--- src/rtl/gonso_mul_regs.sv ---
// gonso_mul_regs: Wishbone slave fronting NCH sequential shift-add multiplier channels.
// Optional overflow saturation (CTRL.OVF, RESULT forced to all-ones) when GONSO_MUL_SAT_EN is defined.
module gonso_mul_regs #(
    parameter int          NCH       = 2,
    parameter int          DW        = 32,
    parameter logic [31:0] BASE_ADDR = 32'h3003_0100
) (
    input  logic        clk,
    input  logic        rst,
    input  logic        wbs_cyc_i,
    input  logic        wbs_stb_i,
    input  logic [31:0] wbs_adr_i,
    input  logic        wbs_we_i,
    input  logic [31:0] wbs_dat_i,
    input  logic [3:0]  wbs_sel_i,
    output logic [31:0] wbs_dat_o,
    output logic        wbs_ack_o,
    output logic        irq
);

`ifdef GONSO_MUL_SAT_EN
    localparam logic SAT_EN = 1'b1;
`else
    localparam logic SAT_EN = 1'b0;
`endif
    localparam logic [5:0] CNT_INIT = 6'(DW);

    typedef enum logic [0:0] {ST_IDLE = 1'b0, ST_RUN = 1'b1} ch_state_t;

    function automatic logic [31:0] byte_mask(input logic [3:0] sel);
        return {{8{sel[3]}}, {8{sel[2]}}, {8{sel[1]}}, {8{sel[0]}}};
    endfunction

    function automatic logic [DW-1:0] merge_dw(input logic [DW-1:0] old_v,
                                               input logic [DW-1:0] new_v,
                                               input logic [DW-1:0] m);
        return (old_v & ~m) | (new_v & m);
    endfunction

    logic [7:0]     off_s;
    logic           hit_s;
    logic           valid_s;
    logic           wr_s;
    logic [31:0]    lane_mask_s;
    logic [NCH-1:0] status_clr_s;
    logic [NCH-1:0] ch_hit_s;
    logic [NCH-1:0] start_s;
    logic [NCH-1:0] fin_s;
    logic [NCH-1:0] ovf_step_s;
    logic [DW:0]    sum_s       [NCH];
    logic [31:0]    rd_s;
    ch_state_t      state_nxt_s [NCH];
    logic           unused_s;

    ch_state_t      state_r     [NCH];
    logic [DW-1:0]  op_a_r      [NCH];
    logic [DW-1:0]  op_b_r      [NCH];
    logic [DW-1:0]  result_r    [NCH];
    logic [DW-1:0]  acc_r       [NCH];
    logic [DW-1:0]  mcand_r     [NCH];
    logic [DW-1:0]  mplier_r    [NCH];
    logic [5:0]     cnt_r       [NCH];
    logic [NCH-1:0] done_r;
    logic [NCH-1:0] ovf_r;
    logic [NCH-1:0] lost_r;
    logic [NCH-1:0] irq_status_r;
    logic [NCH-1:0] irq_enable_r;
    logic           ack_r;
    logic [31:0]    dat_r;
    logic           irq_r;

    assign unused_s  = ^wbs_adr_i[1:0];
    assign wbs_ack_o = ack_r;
    assign wbs_dat_o = dat_r;
    assign irq       = irq_r;

    // Address decode, access qualification and per-channel step arithmetic
    always_comb begin
        off_s        = wbs_adr_i[7:0];
        hit_s        = (wbs_adr_i[31:8] == BASE_ADDR[31:8]);
        valid_s      = wbs_cyc_i && wbs_stb_i && hit_s && !ack_r;
        wr_s         = valid_s && wbs_we_i;
        lane_mask_s  = byte_mask(wbs_sel_i);
        status_clr_s = (wr_s && (off_s[7:2] == 6'h01)) ? (wbs_dat_i[NCH-1:0] & lane_mask_s[NCH-1:0])
                                                        : {NCH{1'b0}};
        for (int c = 0; c < NCH; c++) begin
            ch_hit_s[c]   = (off_s[7:4] == 4'(c + 1));
            start_s[c]    = wr_s && ch_hit_s[c] && (off_s[3:2] == 2'd0) && wbs_sel_i[0]
                            && wbs_dat_i[0] && (state_r[c] == ST_IDLE);
            fin_s[c]      = (state_r[c] == ST_RUN) && (cnt_r[c] == 6'd1);
            sum_s[c]      = {1'b0, acc_r[c]} + {1'b0, (mplier_r[c][0] ? mcand_r[c] : {DW{1'b0}})};
            // A partial product lands above DW either via a lost multiplicand bit or an adder carry
            ovf_step_s[c] = SAT_EN && mplier_r[c][0] && (sum_s[c][DW] || lost_r[c]);
        end
    end

    // Channel FSM next-state: IDLE -> RUN on accepted START, RUN -> IDLE on last step
    always_comb begin
        for (int c = 0; c < NCH; c++) begin
            state_nxt_s[c] = state_r[c];
            case (state_r[c])
                ST_IDLE: begin
                    if (start_s[c]) state_nxt_s[c] = ST_RUN;
                    else            state_nxt_s[c] = ST_IDLE;
                end
                ST_RUN: begin
                    if (fin_s[c]) state_nxt_s[c] = ST_IDLE;
                    else          state_nxt_s[c] = ST_RUN;
                end
                default: state_nxt_s[c] = ST_IDLE;
            endcase
        end
    end

    // Channel FSM state register
    always_ff @(posedge clk) begin
        for (int c = 0; c < NCH; c++) begin
            if (rst) state_r[c] <= ST_IDLE;
            else     state_r[c] <= state_nxt_s[c];
        end
    end

    // Channel operand registers and shift-add datapath
    always_ff @(posedge clk) begin
        for (int c = 0; c < NCH; c++) begin
            if (rst) begin
                op_a_r[c]   <= {DW{1'b0}};
                op_b_r[c]   <= {DW{1'b0}};
                result_r[c] <= {DW{1'b0}};
                acc_r[c]    <= {DW{1'b0}};
                mcand_r[c]  <= {DW{1'b0}};
                mplier_r[c] <= {DW{1'b0}};
                cnt_r[c]    <= 6'd0;
                done_r[c]   <= 1'b0;
                ovf_r[c]    <= 1'b0;
                lost_r[c]   <= 1'b0;
            end else begin
                if (wr_s && ch_hit_s[c] && (off_s[3:2] == 2'd1))
                    op_a_r[c] <= merge_dw(op_a_r[c], wbs_dat_i[DW-1:0], lane_mask_s[DW-1:0]);
                if (wr_s && ch_hit_s[c] && (off_s[3:2] == 2'd2))
                    op_b_r[c] <= merge_dw(op_b_r[c], wbs_dat_i[DW-1:0], lane_mask_s[DW-1:0]);
                if (start_s[c]) begin
                    mcand_r[c]  <= op_a_r[c];
                    mplier_r[c] <= op_b_r[c];
                    acc_r[c]    <= {DW{1'b0}};
                    cnt_r[c]    <= CNT_INIT;
                    done_r[c]   <= 1'b0;
                    ovf_r[c]    <= 1'b0;
                    lost_r[c]   <= 1'b0;
                end else if (state_r[c] == ST_RUN) begin
                    acc_r[c]    <= sum_s[c][DW-1:0];
                    mcand_r[c]  <= mcand_r[c] << 1;
                    mplier_r[c] <= mplier_r[c] >> 1;
                    cnt_r[c]    <= cnt_r[c] - 6'd1;
                    lost_r[c]   <= lost_r[c] | mcand_r[c][DW-1];
                    ovf_r[c]    <= ovf_r[c] | ovf_step_s[c];
                    if (fin_s[c]) begin
                        result_r[c] <= (ovf_r[c] | ovf_step_s[c]) ? {DW{1'b1}} : sum_s[c][DW-1:0];
                        done_r[c]   <= 1'b1;
                    end
                end
            end
        end
    end

    // Global interrupt status (completion beats a same-cycle clear) and enable registers
    always_ff @(posedge clk) begin
        if (rst) begin
            irq_status_r <= {NCH{1'b0}};
            irq_enable_r <= {NCH{1'b0}};
        end else begin
            irq_status_r <= (irq_status_r & ~status_clr_s) | fin_s;
            if (wr_s && (off_s[7:2] == 6'h02))
                irq_enable_r <= (irq_enable_r & ~lane_mask_s[NCH-1:0])
                              | (wbs_dat_i[NCH-1:0] & lane_mask_s[NCH-1:0]);
        end
    end

    // Read data multiplexer; unmapped offsets and absent channels return zero
    always_comb begin
        logic [31:0] ch_rd_v;
        rd_s    = 32'd0;
        ch_rd_v = 32'd0;
        case (off_s[7:2])
            6'h00:   rd_s = {8'hA5, 8'(NCH), 8'(DW), 8'h01};
            6'h01:   rd_s = 32'(irq_status_r);
            6'h02:   rd_s = 32'(irq_enable_r);
            default: begin
                for (int c = 0; c < NCH; c++) begin
                    case (off_s[3:2])
                        2'd0:    ch_rd_v = {28'd0, ovf_r[c], done_r[c], (state_r[c] == ST_RUN), 1'b0};
                        2'd1:    ch_rd_v = 32'(op_a_r[c]);
                        2'd2:    ch_rd_v = 32'(op_b_r[c]);
                        2'd3:    ch_rd_v = 32'(result_r[c]);
                        default: ch_rd_v = 32'd0;
                    endcase
                    rd_s = rd_s | (ch_hit_s[c] ? ch_rd_v : 32'd0);
                end
            end
        endcase
    end

    // Registered bus response and interrupt output
    always_ff @(posedge clk) begin
        if (rst) begin
            ack_r <= 1'b0;
            dat_r <= 32'd0;
            irq_r <= 1'b0;
        end else begin
            ack_r <= valid_s;
            dat_r <= (valid_s && !wbs_we_i) ? rd_s : 32'd0;
            irq_r <= |(irq_status_r & irq_enable_r);
        end
    end

endmodule

--- config.mk ---
export PLATFORM = ihp-sg13g2
export DESIGN_NAME = gonso_mul_regs
export DESIGN_NICKNAME = d
export VERILOG_FILES = /design/src/rtl/gonso_mul_regs.sv
export SDC_FILE = /design/constraint.sdc
export NUM_CORES = 1
export LEC_CHECK = 0
export ABC_AREA = 1
export ABC_CLOCK_PERIOD_IN_PS = 6300
export BUFFER_PORTS_ARGS = -buffer_cell sg13g2_buf_1
export CORE_MARGIN = 24
export CORE_UTILIZATION = 66
export DETAILED_ROUTE_END_ITERATION = 7
export PLACE_DENSITY = 0.88
export SYNTH_ARGS = -nofsm -noshare
export SYNTH_HDL_FRONTEND = slang
export SYNTH_SLANG_ARGS = --single-unit
--- constraint.sdc ---
create_clock -name clk -period 6.3 [get_ports clk]
set_input_delay 1.26 -clock clk [delete_from_list [all_inputs] [get_ports clk]]
set_output_delay 1.26 -clock clk [all_outputs]
set_load 0.01 [all_outputs]
==> results of run 1 <==
flip-flops by register name (all words and copies together) (netlist names), 2 cells and up:
register	cells
done_r	2
op_b_r	64
state_r	2
cnt_r	12
mplier_r	64
irq_status_r	2
mcand_r	64
op_a_r	64
acc_r	64
result_r	64
wbs_dat_o	32
irq_enable_r	2
power by group:
| group | switching, mW | internal, mW |
|---|---|---|
| sequential | 0.000657 | 3.77 |
| combinational | 0.122 | 0.0272 |
| clock | 0.780 | 1.39 |
| total | 0.903 | 5.18 |
cell usage after synthesis, drive strengths merged, types with 16 or more instances:
master,number
nand2,635
o21ai,466
dfrbpq,438
inv,347
a21oi,258
buf,183
nor2,150
a22oi,142
nor3,60
nand3,55
xnor2,38
nand2b,37
nor2b,31
xor2,16
layer usage:
metal   vias up  part of all wire (%)  global-route usage, %
Metal1    10800                     -                      -
Metal2     9785                    51                   33.6
Metal3     1202                    39                   18.2
Metal4       20                   9.2                   1.70
Metal5        -                  0.16                      0
placed cells by master, fill, tap and decap left out, drive strengths merged, types with 7 or more instances in the layout:
cell,netlist,routed
nand2,635,635
o21ai,466,466
dfrbpq,438,438
tiehi,1,438
buf,183,390
inv,347,348
a21oi,258,258
nor2,150,150
a22oi,142,142
nor3,60,60
nand3,55,55
xnor2,38,38
nand2b,37,37
nor2b,31,31
xor2,16,16
a21o,13,13
nor4,10,10
a221oi,9,9
nand4,7,7
cells by family (layout without fill, tap and decap cells):
kind of cell | after synthesis | after routing | synth area share (%)
and+or+nand+nor | 993 | 993 | 18.9
AOI/OAI and AO/OA | 888 | 888 | 19.9
buffers and inverters | 530 | 738 | 8.50
DFF | 438 | 438 | 50.8
xor gates and xnor gates | 54 | 54 | 1.85
muxes | 2 | 2 | 0.0858
other | 1 | 438 | 0.0172
through the flow:
| stage | utilization (%) | setup slack, ps | instances | total power, mW | cell area [um^2] |
|---|---|---|---|---|---|
| finish | 77.5 | 2850 | 3551 | 6.09 | 48900 |
| floorplan | - | 3620 | 3343 | 3.89 | 45500 |
| CTS | 77.5 | 2960 | 3551 | 6.08 | 48900 |
| global placement | 73.1 | 2660 | 3485 | 3.93 | 46100 |
| global route | 77.5 | 2680 | 3551 | 6.20 | 48900 |
| detailed placement | 73.1 | 2600 | 3485 | 3.94 | 46100 |
worst reg2reg max path: cells and delay by family (launching register included):
| kind | cells | stage delay, ps |
|---|---|---|
| and+or+nand+nor | 34 | 2310 |
| DFF | 1 | 300 |
| buffers and inverters | 2 | 250 |
| AOI/OAI and AO/OA | 1 | 140 |
final timing paths:
kind / end / slack (ps) / cells past startpoint
setup / recovery: mcand_r[1][16] / 2850 / 16
hold / removal: mplier_r[1][26] / 300 / 2
setup reg to reg: result_r[1][31] / 3200 / 37
hold reg to reg: mplier_r[1][26] / 300 / 2
layout make-up:
type	instances	area (um^2)	share of cell area, %
inverters	347	1900	3.89
repair buffers	325	2360	4.83
multi-input cells	1937	17200	35.2
tie cells	438	3180	6.50
clock buffers	65	2750	5.63
clock inverters	1	7.26	0.0148
flip-flops and latches	438	21500	43.9
==> results.toml, run 1 <==
[synthesis]
synth_cells = 2906
ys_types = 33
synth-seq-cells = 438
synth_warnings = 1
synth_top_area_share_pct = 50.8
yosysTopAreaCell = "dfrbpq_1"
syn_avg_cell_area_um2 = 14.6
syn_area_um2 = 42300
synth_seq_area_share_pct = 50.8
synthFlopType = "dfrbpq_1"
synth_area_leaders = "dfrbpq_1 (51%), o21ai_1 (10%), nand2_1 (9.7%), a21oi_1 (5.5%), inv_1 (4.4%)"

[sta]
hold_slack_ps = 298
skew_ps = 7.39
slew_headroom_pct = 82.3
period_share_pct = 54.7
setup_viol = 0
worst_pin_slew_ps = 443
post-route-min-period_ps = 3450
drv_slew = 0
hold_viol = 0
rsz0062_at_grt = "no"
fmax_ghz = 0.290
drv_fanout = 0
setup-tns-final_ps = 0

[grt]
grt_use_total_pct = 12.9
antenna_found_initial = 0
grt_max_degree = 9
first_global_vias = 20900
grt_pass1_wl_um = 141000
grt_overflow_total = 0

[clock_network]
clock_sinks = 438
holdBufCountCts = 0
clkLatencyLatePin_ps = 340
htreeDepth = 3
cts_buffer_depth = 3
cts_tree = "done"
cts_resized = 0
root_buffer = "buf_8"
clkTransAtPathRegs_ps = 30
postCtsSetupBuffers = 0
cts_buffers = 64

[setup_path]
crit_fanout = 7
crit_top_cell = "buf_1"
cp-start-kind = "input pin"
cp_num_buf_inv = 8
worstSetupEndpointType = "flop"
path_delay_family = "buffers and inverters"
cp-startpoint = "wbs_adr_i[19]"
cp.arrival_ps = 3650
cpPeakStageDelay_ps = 230
crit_path_top_delay_cell = "nand4_1"
r2r_start = "mplier_r[1][0]"
required_ps = 6510
critPathKind = "input pin to flop"
crit_chain = "buf_1 > inv_1 > nand4_1 > nor4_1 > nand4_1 > nor3_1 > nand4_1 > nand2_1 > nor2_1 > inv_1 > buf_1 > buf_1 > buf_1 > buf_1 > buf_1 > o21ai_1"

[routing]
drtPass1Iterations = 5
num_vias = 21800
routedWlPerCell_um = 25.6
dr_wl_metal4_um = 8330
dr.first_iter.drc_count = 1796
drcViolationCount = 0
vias_per_cell = 6.13
wl_metal2_um = 46500
wl_metal3_um = 35800
postRouteAntennaNets = 0
totalWireLength_um = 90800

[layout]
fillCellCount = 2607
n_antenna_cell = 0
fin_nets = 3624
synthToLayoutAreaGrowth_pct = 15.6
layout-drive-gt1-share_pct = 4.65

[min_path]
min_from = "mplier_r[1][26]"
holdCritPathClass = "flop to flop"

[die]
die-width_um = 301
fp.coreArea_um2 = 63100
tapCellCount = 0
row_count = 66
start_util_pct = 67.0
die_area_um2 = 90700
dieHeight_um = 301
ioPinCount = 107

[placed_design]
io_buffers = 104
hpwl_um = 71600
gp_congestion = 0.535

[power]
ir_drop_v = 0.00302
p_leak_nw = 1180
powerDensity_nw_per_um2 = 125

[outcome]
outcome = "complete, no violations"

[job]
maxCapViolCount = 0
No activity file was read; power rests on OpenSTA's default activity.
==> inputs of run 2 (changes only) <==
--- a/config.mk
+++ b/config.mk
@@ -6,12 +6,12 @@
 export NUM_CORES = 1
 export LEC_CHECK = 0
 export ABC_AREA = 1
-export ABC_CLOCK_PERIOD_IN_PS = 6300
+export ABC_CLOCK_PERIOD_IN_PS = 3220
 export BUFFER_PORTS_ARGS = -buffer_cell sg13g2_buf_1
 export CORE_MARGIN = 24
-export CORE_UTILIZATION = 66
+export CORE_UTILIZATION = 61
 export DETAILED_ROUTE_END_ITERATION = 7
-export PLACE_DENSITY = 0.88
+export PLACE_DENSITY = 0.82
 export SYNTH_ARGS = -nofsm -noshare
 export SYNTH_HDL_FRONTEND = slang
 export SYNTH_SLANG_ARGS = --single-unit
==> constraint.sdc (replaced) <==
create_clock -name clk -period 3.22 [get_ports clk]
set_input_delay 0.644 -clock clk [delete_from_list [all_inputs] [get_ports clk]]
set_output_delay 0.644 -clock clk [all_outputs]
set_load 0.01 [all_outputs]
==> run 2 against run 1 <==
Against the previous run: register-to-register slack got worse by 2900 ps; die area is 6.9% higher; global-route usage decreased by 1.2 points; clock-buffer cell count did not move; final cell count is 0.68% higher; combinational power rose by 98%; first-iteration DRC count shrank 9.0%; largest cell class unchanged.
==> results.toml, run 2 (synthesis gave the netlist of run 1 again) <==
[clock_network]
clkLatencyLatePin_ps = 340
cts_tree = "done"
clkTransAtPathRegs_ps = 30
postCtsSetupBuffers = 0
cts_buffers = 64
htreeDepth = 3
holdBufCountCts = 0
clock_sinks = 438
cts_resized = 0
root_buffer = "buf_8"
cts_buffer_depth = 3

[sta]
drv_fanout = 0
period_share_pct = 91.1
slew_headroom_pct = 78.6
hold_viol = 0
worst_slack_ps = 286
skew_ps = 7.93
setup-tns-final_ps = 0
worst_pin_slew_ps = 536
setup_viol = 0
post-route-min-period_ps = 2930
drv_slew = 0
fmax_ghz = 0.341
rsz0062_at_grt = "no"

[outcome]
outcome = "complete, no violations"

[layout]
synthToLayoutAreaGrowth_pct = 16.3
multi_input_comb_area_um2 = 17200
fillCellCount = 3143
utilization_pct = 71.6
n_antenna_cell = 0
seq_area_um2 = 21500
mostFrequentLayoutCell = "nand2_1"
layout-drive-gt1-share_pct = 5.06
final_cell_mix = "nand2_1 (564), o21ai_1 (466), tiehi (438)"
fin_nets = 3648

[min_path]
hold_path_end = "done_r[1]"
hold_path_depth = 2
min_from = "done_r[1]"
holdCritPathClass = "flop to flop"

[routing]
routedWlPerCell_um = 24.9
num_vias = 21600
drcViolationCount = 0
totalWireLength_um = 89100
postRouteAntennaNets = 0
drtPass1Iterations = 5
vias_per_cell = 6.04
dr.first_iter.drc_count = 1635

[setup_path]
cp.arrival_ps = 3160
worstSetupEndpointType = "flop"
critPathKind = "flop to flop"
rrSetupSlack_ps = 290
r2r_start = "mplier_r[0][0]"
path_delay_family = "simple AND/OR/NAND/NOR gates"
crit_path_top_delay_cell = "dfrbpq_1"
cp-start-kind = "flop"
cp_num_buf_inv = 4
cpPeakStageDelay_ps = 260
required_ps = 3440
ff2ff_path_depth = 34
crit_fanout = 8
crit_top_cell = "nand2_2"
r2r-end = "acc_r[0][30]"

[grt]
grt_busiest_layer = "Metal2"
antenna_found_initial = 0
grt_use_total_pct = 11.8
grt_use_metal4_pct = 0.685
first_global_vias = 20400
grt_max_degree = 9
use_metal3_pct = 17.0
use_metal2_pct = 30.9
grt_pass1_wl_um = 138000
grt_overflow_total = 0

[power]
powerDensity_nw_per_um2 = 242
ir_drop_v = 0.0125
p_leak_nw = 1490

[die]
die_area_um2 = 96900
row_count = 69
ioPinCount = 107
die-width_um = 311
start_util_pct = 61.6
dieHeight_um = 311
tapCellCount = 0
fp.coreArea_um2 = 68600

[job]
maxCapViolCount = 0

[placed_design]
gp_congestion = 0.491
dpl_worst_slack_ps = 270
io_buffers = 104
hpwl_um = 71500
[run 2: worst min-delay path: stages (launching register included)]
cell and delay, ps:
dfrbpq_1 180, inv_1 30, a21oi_1 50
[run 2: report_power, final]
group          switching (mW)  internal (mW)
sequential            0.00116           7.37
combinational           0.239         0.0576
clock                    1.52           2.71
total                    1.76           10.1
[run 2: how the worst max path moves through the flow]
stage                     cells after the start           start         endpoint  slack [ps]
after floorplan                              33  mplier_r[0][0]     acc_r[0][29]         870
after global placement                       36  mplier_r[1][0]  result_r[1][31]         410
after detailed placement                     34  mplier_r[0][0]     acc_r[0][30]         270
after CTS                                    34  mplier_r[0][0]     acc_r[0][30]         250
after global routing                         34  mplier_r[0][0]  result_r[0][30]          20
final                                        34  mplier_r[0][0]     acc_r[0][30]         290
[run 2: through the flow]
step / power [mW] / instances / cell area [um^2] / hold WS, ps
after global routing: 12.1 / 3575 / 49200 / 297
after CTS: 11.9 / 3575 / 49100 / 292
after floorplan: 7.62 / 3343 / 45500 / 265
after global placement: 7.71 / 3509 / 46400 / 276
after detailed placement: 7.71 / 3509 / 46400 / 283
final: 11.9 / 3575 / 49200 / 290
[run 2: final cells by class]
type                            instances  share of cell area, %
Tie cell                              438                   6.47
Clock inverter                          1                 0.0148
Timing Repair Buffer                  349                   5.33
Clock buffer                           65                   5.60
Sequential cell                       438                   43.7
Inverter                              347                   3.87
Multi-Input combinational cell       1937                   35.1
[run 2: routing by layer]
layer | routed length, um | vias up
Metal5 | 77 | -
Metal3 | 35900 | 1010
Metal1 | - | 10800
Metal4 | 6320 | 14
Metal2 | 46800 | 9741
==> inputs of run 3 (changes only) <==
--- a/config.mk
+++ b/config.mk
@@ -6,7 +6,7 @@
 export NUM_CORES = 1
 export LEC_CHECK = 0
 export ABC_AREA = 1
-export ABC_CLOCK_PERIOD_IN_PS = 3220
+export ABC_CLOCK_PERIOD_IN_PS = 3300
 export BUFFER_PORTS_ARGS = -buffer_cell sg13g2_buf_1
 export CORE_MARGIN = 24
 export CORE_UTILIZATION = 61
==> constraint.sdc (replaced) <==
create_clock -name clk -period 3.3 [get_ports clk]
set_input_delay 0.66 -clock clk [delete_from_list [all_inputs] [get_ports clk]]
set_output_delay 0.66 -clock clk [all_outputs]
set_load 0.01 [all_outputs]
==> run 3 against run 2 <==
Against the previous run: global-route usage increased by 0.058 points; fmax increased by 0.69%; power decreased by 2.2%; sequential share of layout area increased by 0.053 points; die area unchanged; largest cell class unchanged; register-to-register slack improved by 100 ps; hold slack improved by 0.97 ps; routed wire length about the same; flip-flop and latch count unchanged; final area decreased by 0.13%.
==> results.toml, run 3 (synthesis gave the netlist of run 1 again) <==
[clock_network]
holdBufCountCts = 0
cts_buffer_depth = 3
clkLatencyLatePin_ps = 350
htreeDepth = 3
cts_tree = "done"
clock_sinks = 438
postCtsSetupBuffers = 0
cts_buffers = 64
clkTransAtPathRegs_ps = 30
cts_resized = 0
root_buffer = "buf_8"

[sta]
fmax_ghz = 0.343
skew_ps = 5.71
drv_slew = 0
hold_viol = 0
worst_pin_slew_ps = 552
drv_fanout = 0
slew_headroom_pct = 78.0
setup_viol = 0
setup-tns-final_ps = 0
rsz0062_at_grt = "no"
post-route-min-period_ps = 2910
period_share_pct = 88.3

[grt]
antenna_found_initial = 0
grt_overflow_total = 0
grt_pass1_wl_um = 139000
first_global_vias = 20700
grt_use_total_pct = 11.8
grt_max_degree = 9

[die]
fp.coreArea_um2 = 68600
row_count = 69
die-width_um = 311
ioPinCount = 107
start_util_pct = 61.6
tapCellCount = 0
dieHeight_um = 311
die_area_um2 = 96900

[setup_path]
worstSetupEndpointType = "flop"
required_ps = 3530
crit_path_top_delay_cell = "dfrbpq_1"
crit_top_cell = "nand2_2"
crit_fanout = 8
cpPeakStageDelay_ps = 280
critPathKind = "flop to flop"
cp-start-kind = "flop"
cp.arrival_ps = 3140

[routing]
dr.first_iter.drc_count = 1691
routedWlPerCell_um = 24.9
vias_per_cell = 6.01
drcViolationCount = 0
totalWireLength_um = 89100
num_vias = 21500
postRouteAntennaNets = 0
drtPass1Iterations = 4

[power]
ir_drop_v = 0.0138
p_leak_nw = 1480
powerDensity_nw_per_um2 = 237

[layout]
fillCellCount = 3156
final_cell_mix = "nand2_1 (564), o21ai_1 (466), dfrbpq_1 (438), tiehi (438), inv_1 (340)"
fin_nets = 3645
utilization_pct = 71.6
synthToLayoutAreaGrowth_pct = 16.1
n_antenna_cell = 0
final_cells = 3572
mostFrequentLayoutCell = "nand2_1"
layout-drive-gt1-share_pct = 5.04

[job]
maxCapViolCount = 0

[placed_design]
io_buffers = 104
gp_congestion = 0.499
hpwl_um = 71300
place_inst = 3506

[min_path]
holdCritPathClass = "flop to flop"

[outcome]
outcome = "complete, no violations"
[run 3: cell types whose count changed in the layout (fill, tap and decap cells not counted), sizes merged]
| cell | change |
|---|---|
| buf | -3 |
[run 3: worst max-delay path: cells and delay by family (launching register included)]
kind,cells,cell delay (ps)
simple gates,30,2060
compound gates,2,300
buf+inv,1,150
flops,1,280
[run 3: final timing paths]
path	slack, ps	cells after the start	endpoint	from
worst min-delay path	290	2	acc_r[0][30]	acc_r[0][30]
worst max register to register	390	33	acc_r[0][29]	mplier_r[0][0]
worst max-delay path	390	33	acc_r[0][29]	mplier_r[0][0]
worst min register to register	290	2	acc_r[0][30]	acc_r[0][30]
[run 3: stage by stage]
stage / power, mW / hold WS, ps / setup WS [ps] / area [um^2]
after floorplan: 7.43 / 265 / 947 / 45500
after global placement: 7.52 / 277 / 538 / 46300
after detailed placement: 7.52 / 282 / 426 / 46300
after CTS: 11.6 / 289 / 409 / 49100
after global routing: 11.9 / 306 / 50.1 / 49100
final: 11.6 / 291 / 386 / 49100
[run 3: cell type report]
class	instances	area (um^2)	share of cell area, %
flip-flops and latches	438	21500	43.7
multi-input cells	1937	17200	35.1
tie cells	438	3180	6.48
clock buffers	65	2750	5.61
repair buffers	346	2570	5.23
inverters	347	1900	3.87
clock inverters	1	7.26	0.0148
[run 3: per-layer routing]
layer,wire [um],GRT usage (%),part of all wire (%),vias to the layer above
Metal5,75,0,0.084,-
Metal4,6390,1.01,7.2,8
Metal3,36100,17.1,41,979
Metal2,46500,30.7,52,9673
Metal1,-,-,-,10800
[run 3: where the power goes]
part | switching [mW] | total, mW | internal (mW)
Combinational | 0.234 | 0.288 | 0.0537
Sequential | 0.00114 | 7.19 | 7.19
Clock | 1.51 | 4.15 | 2.65
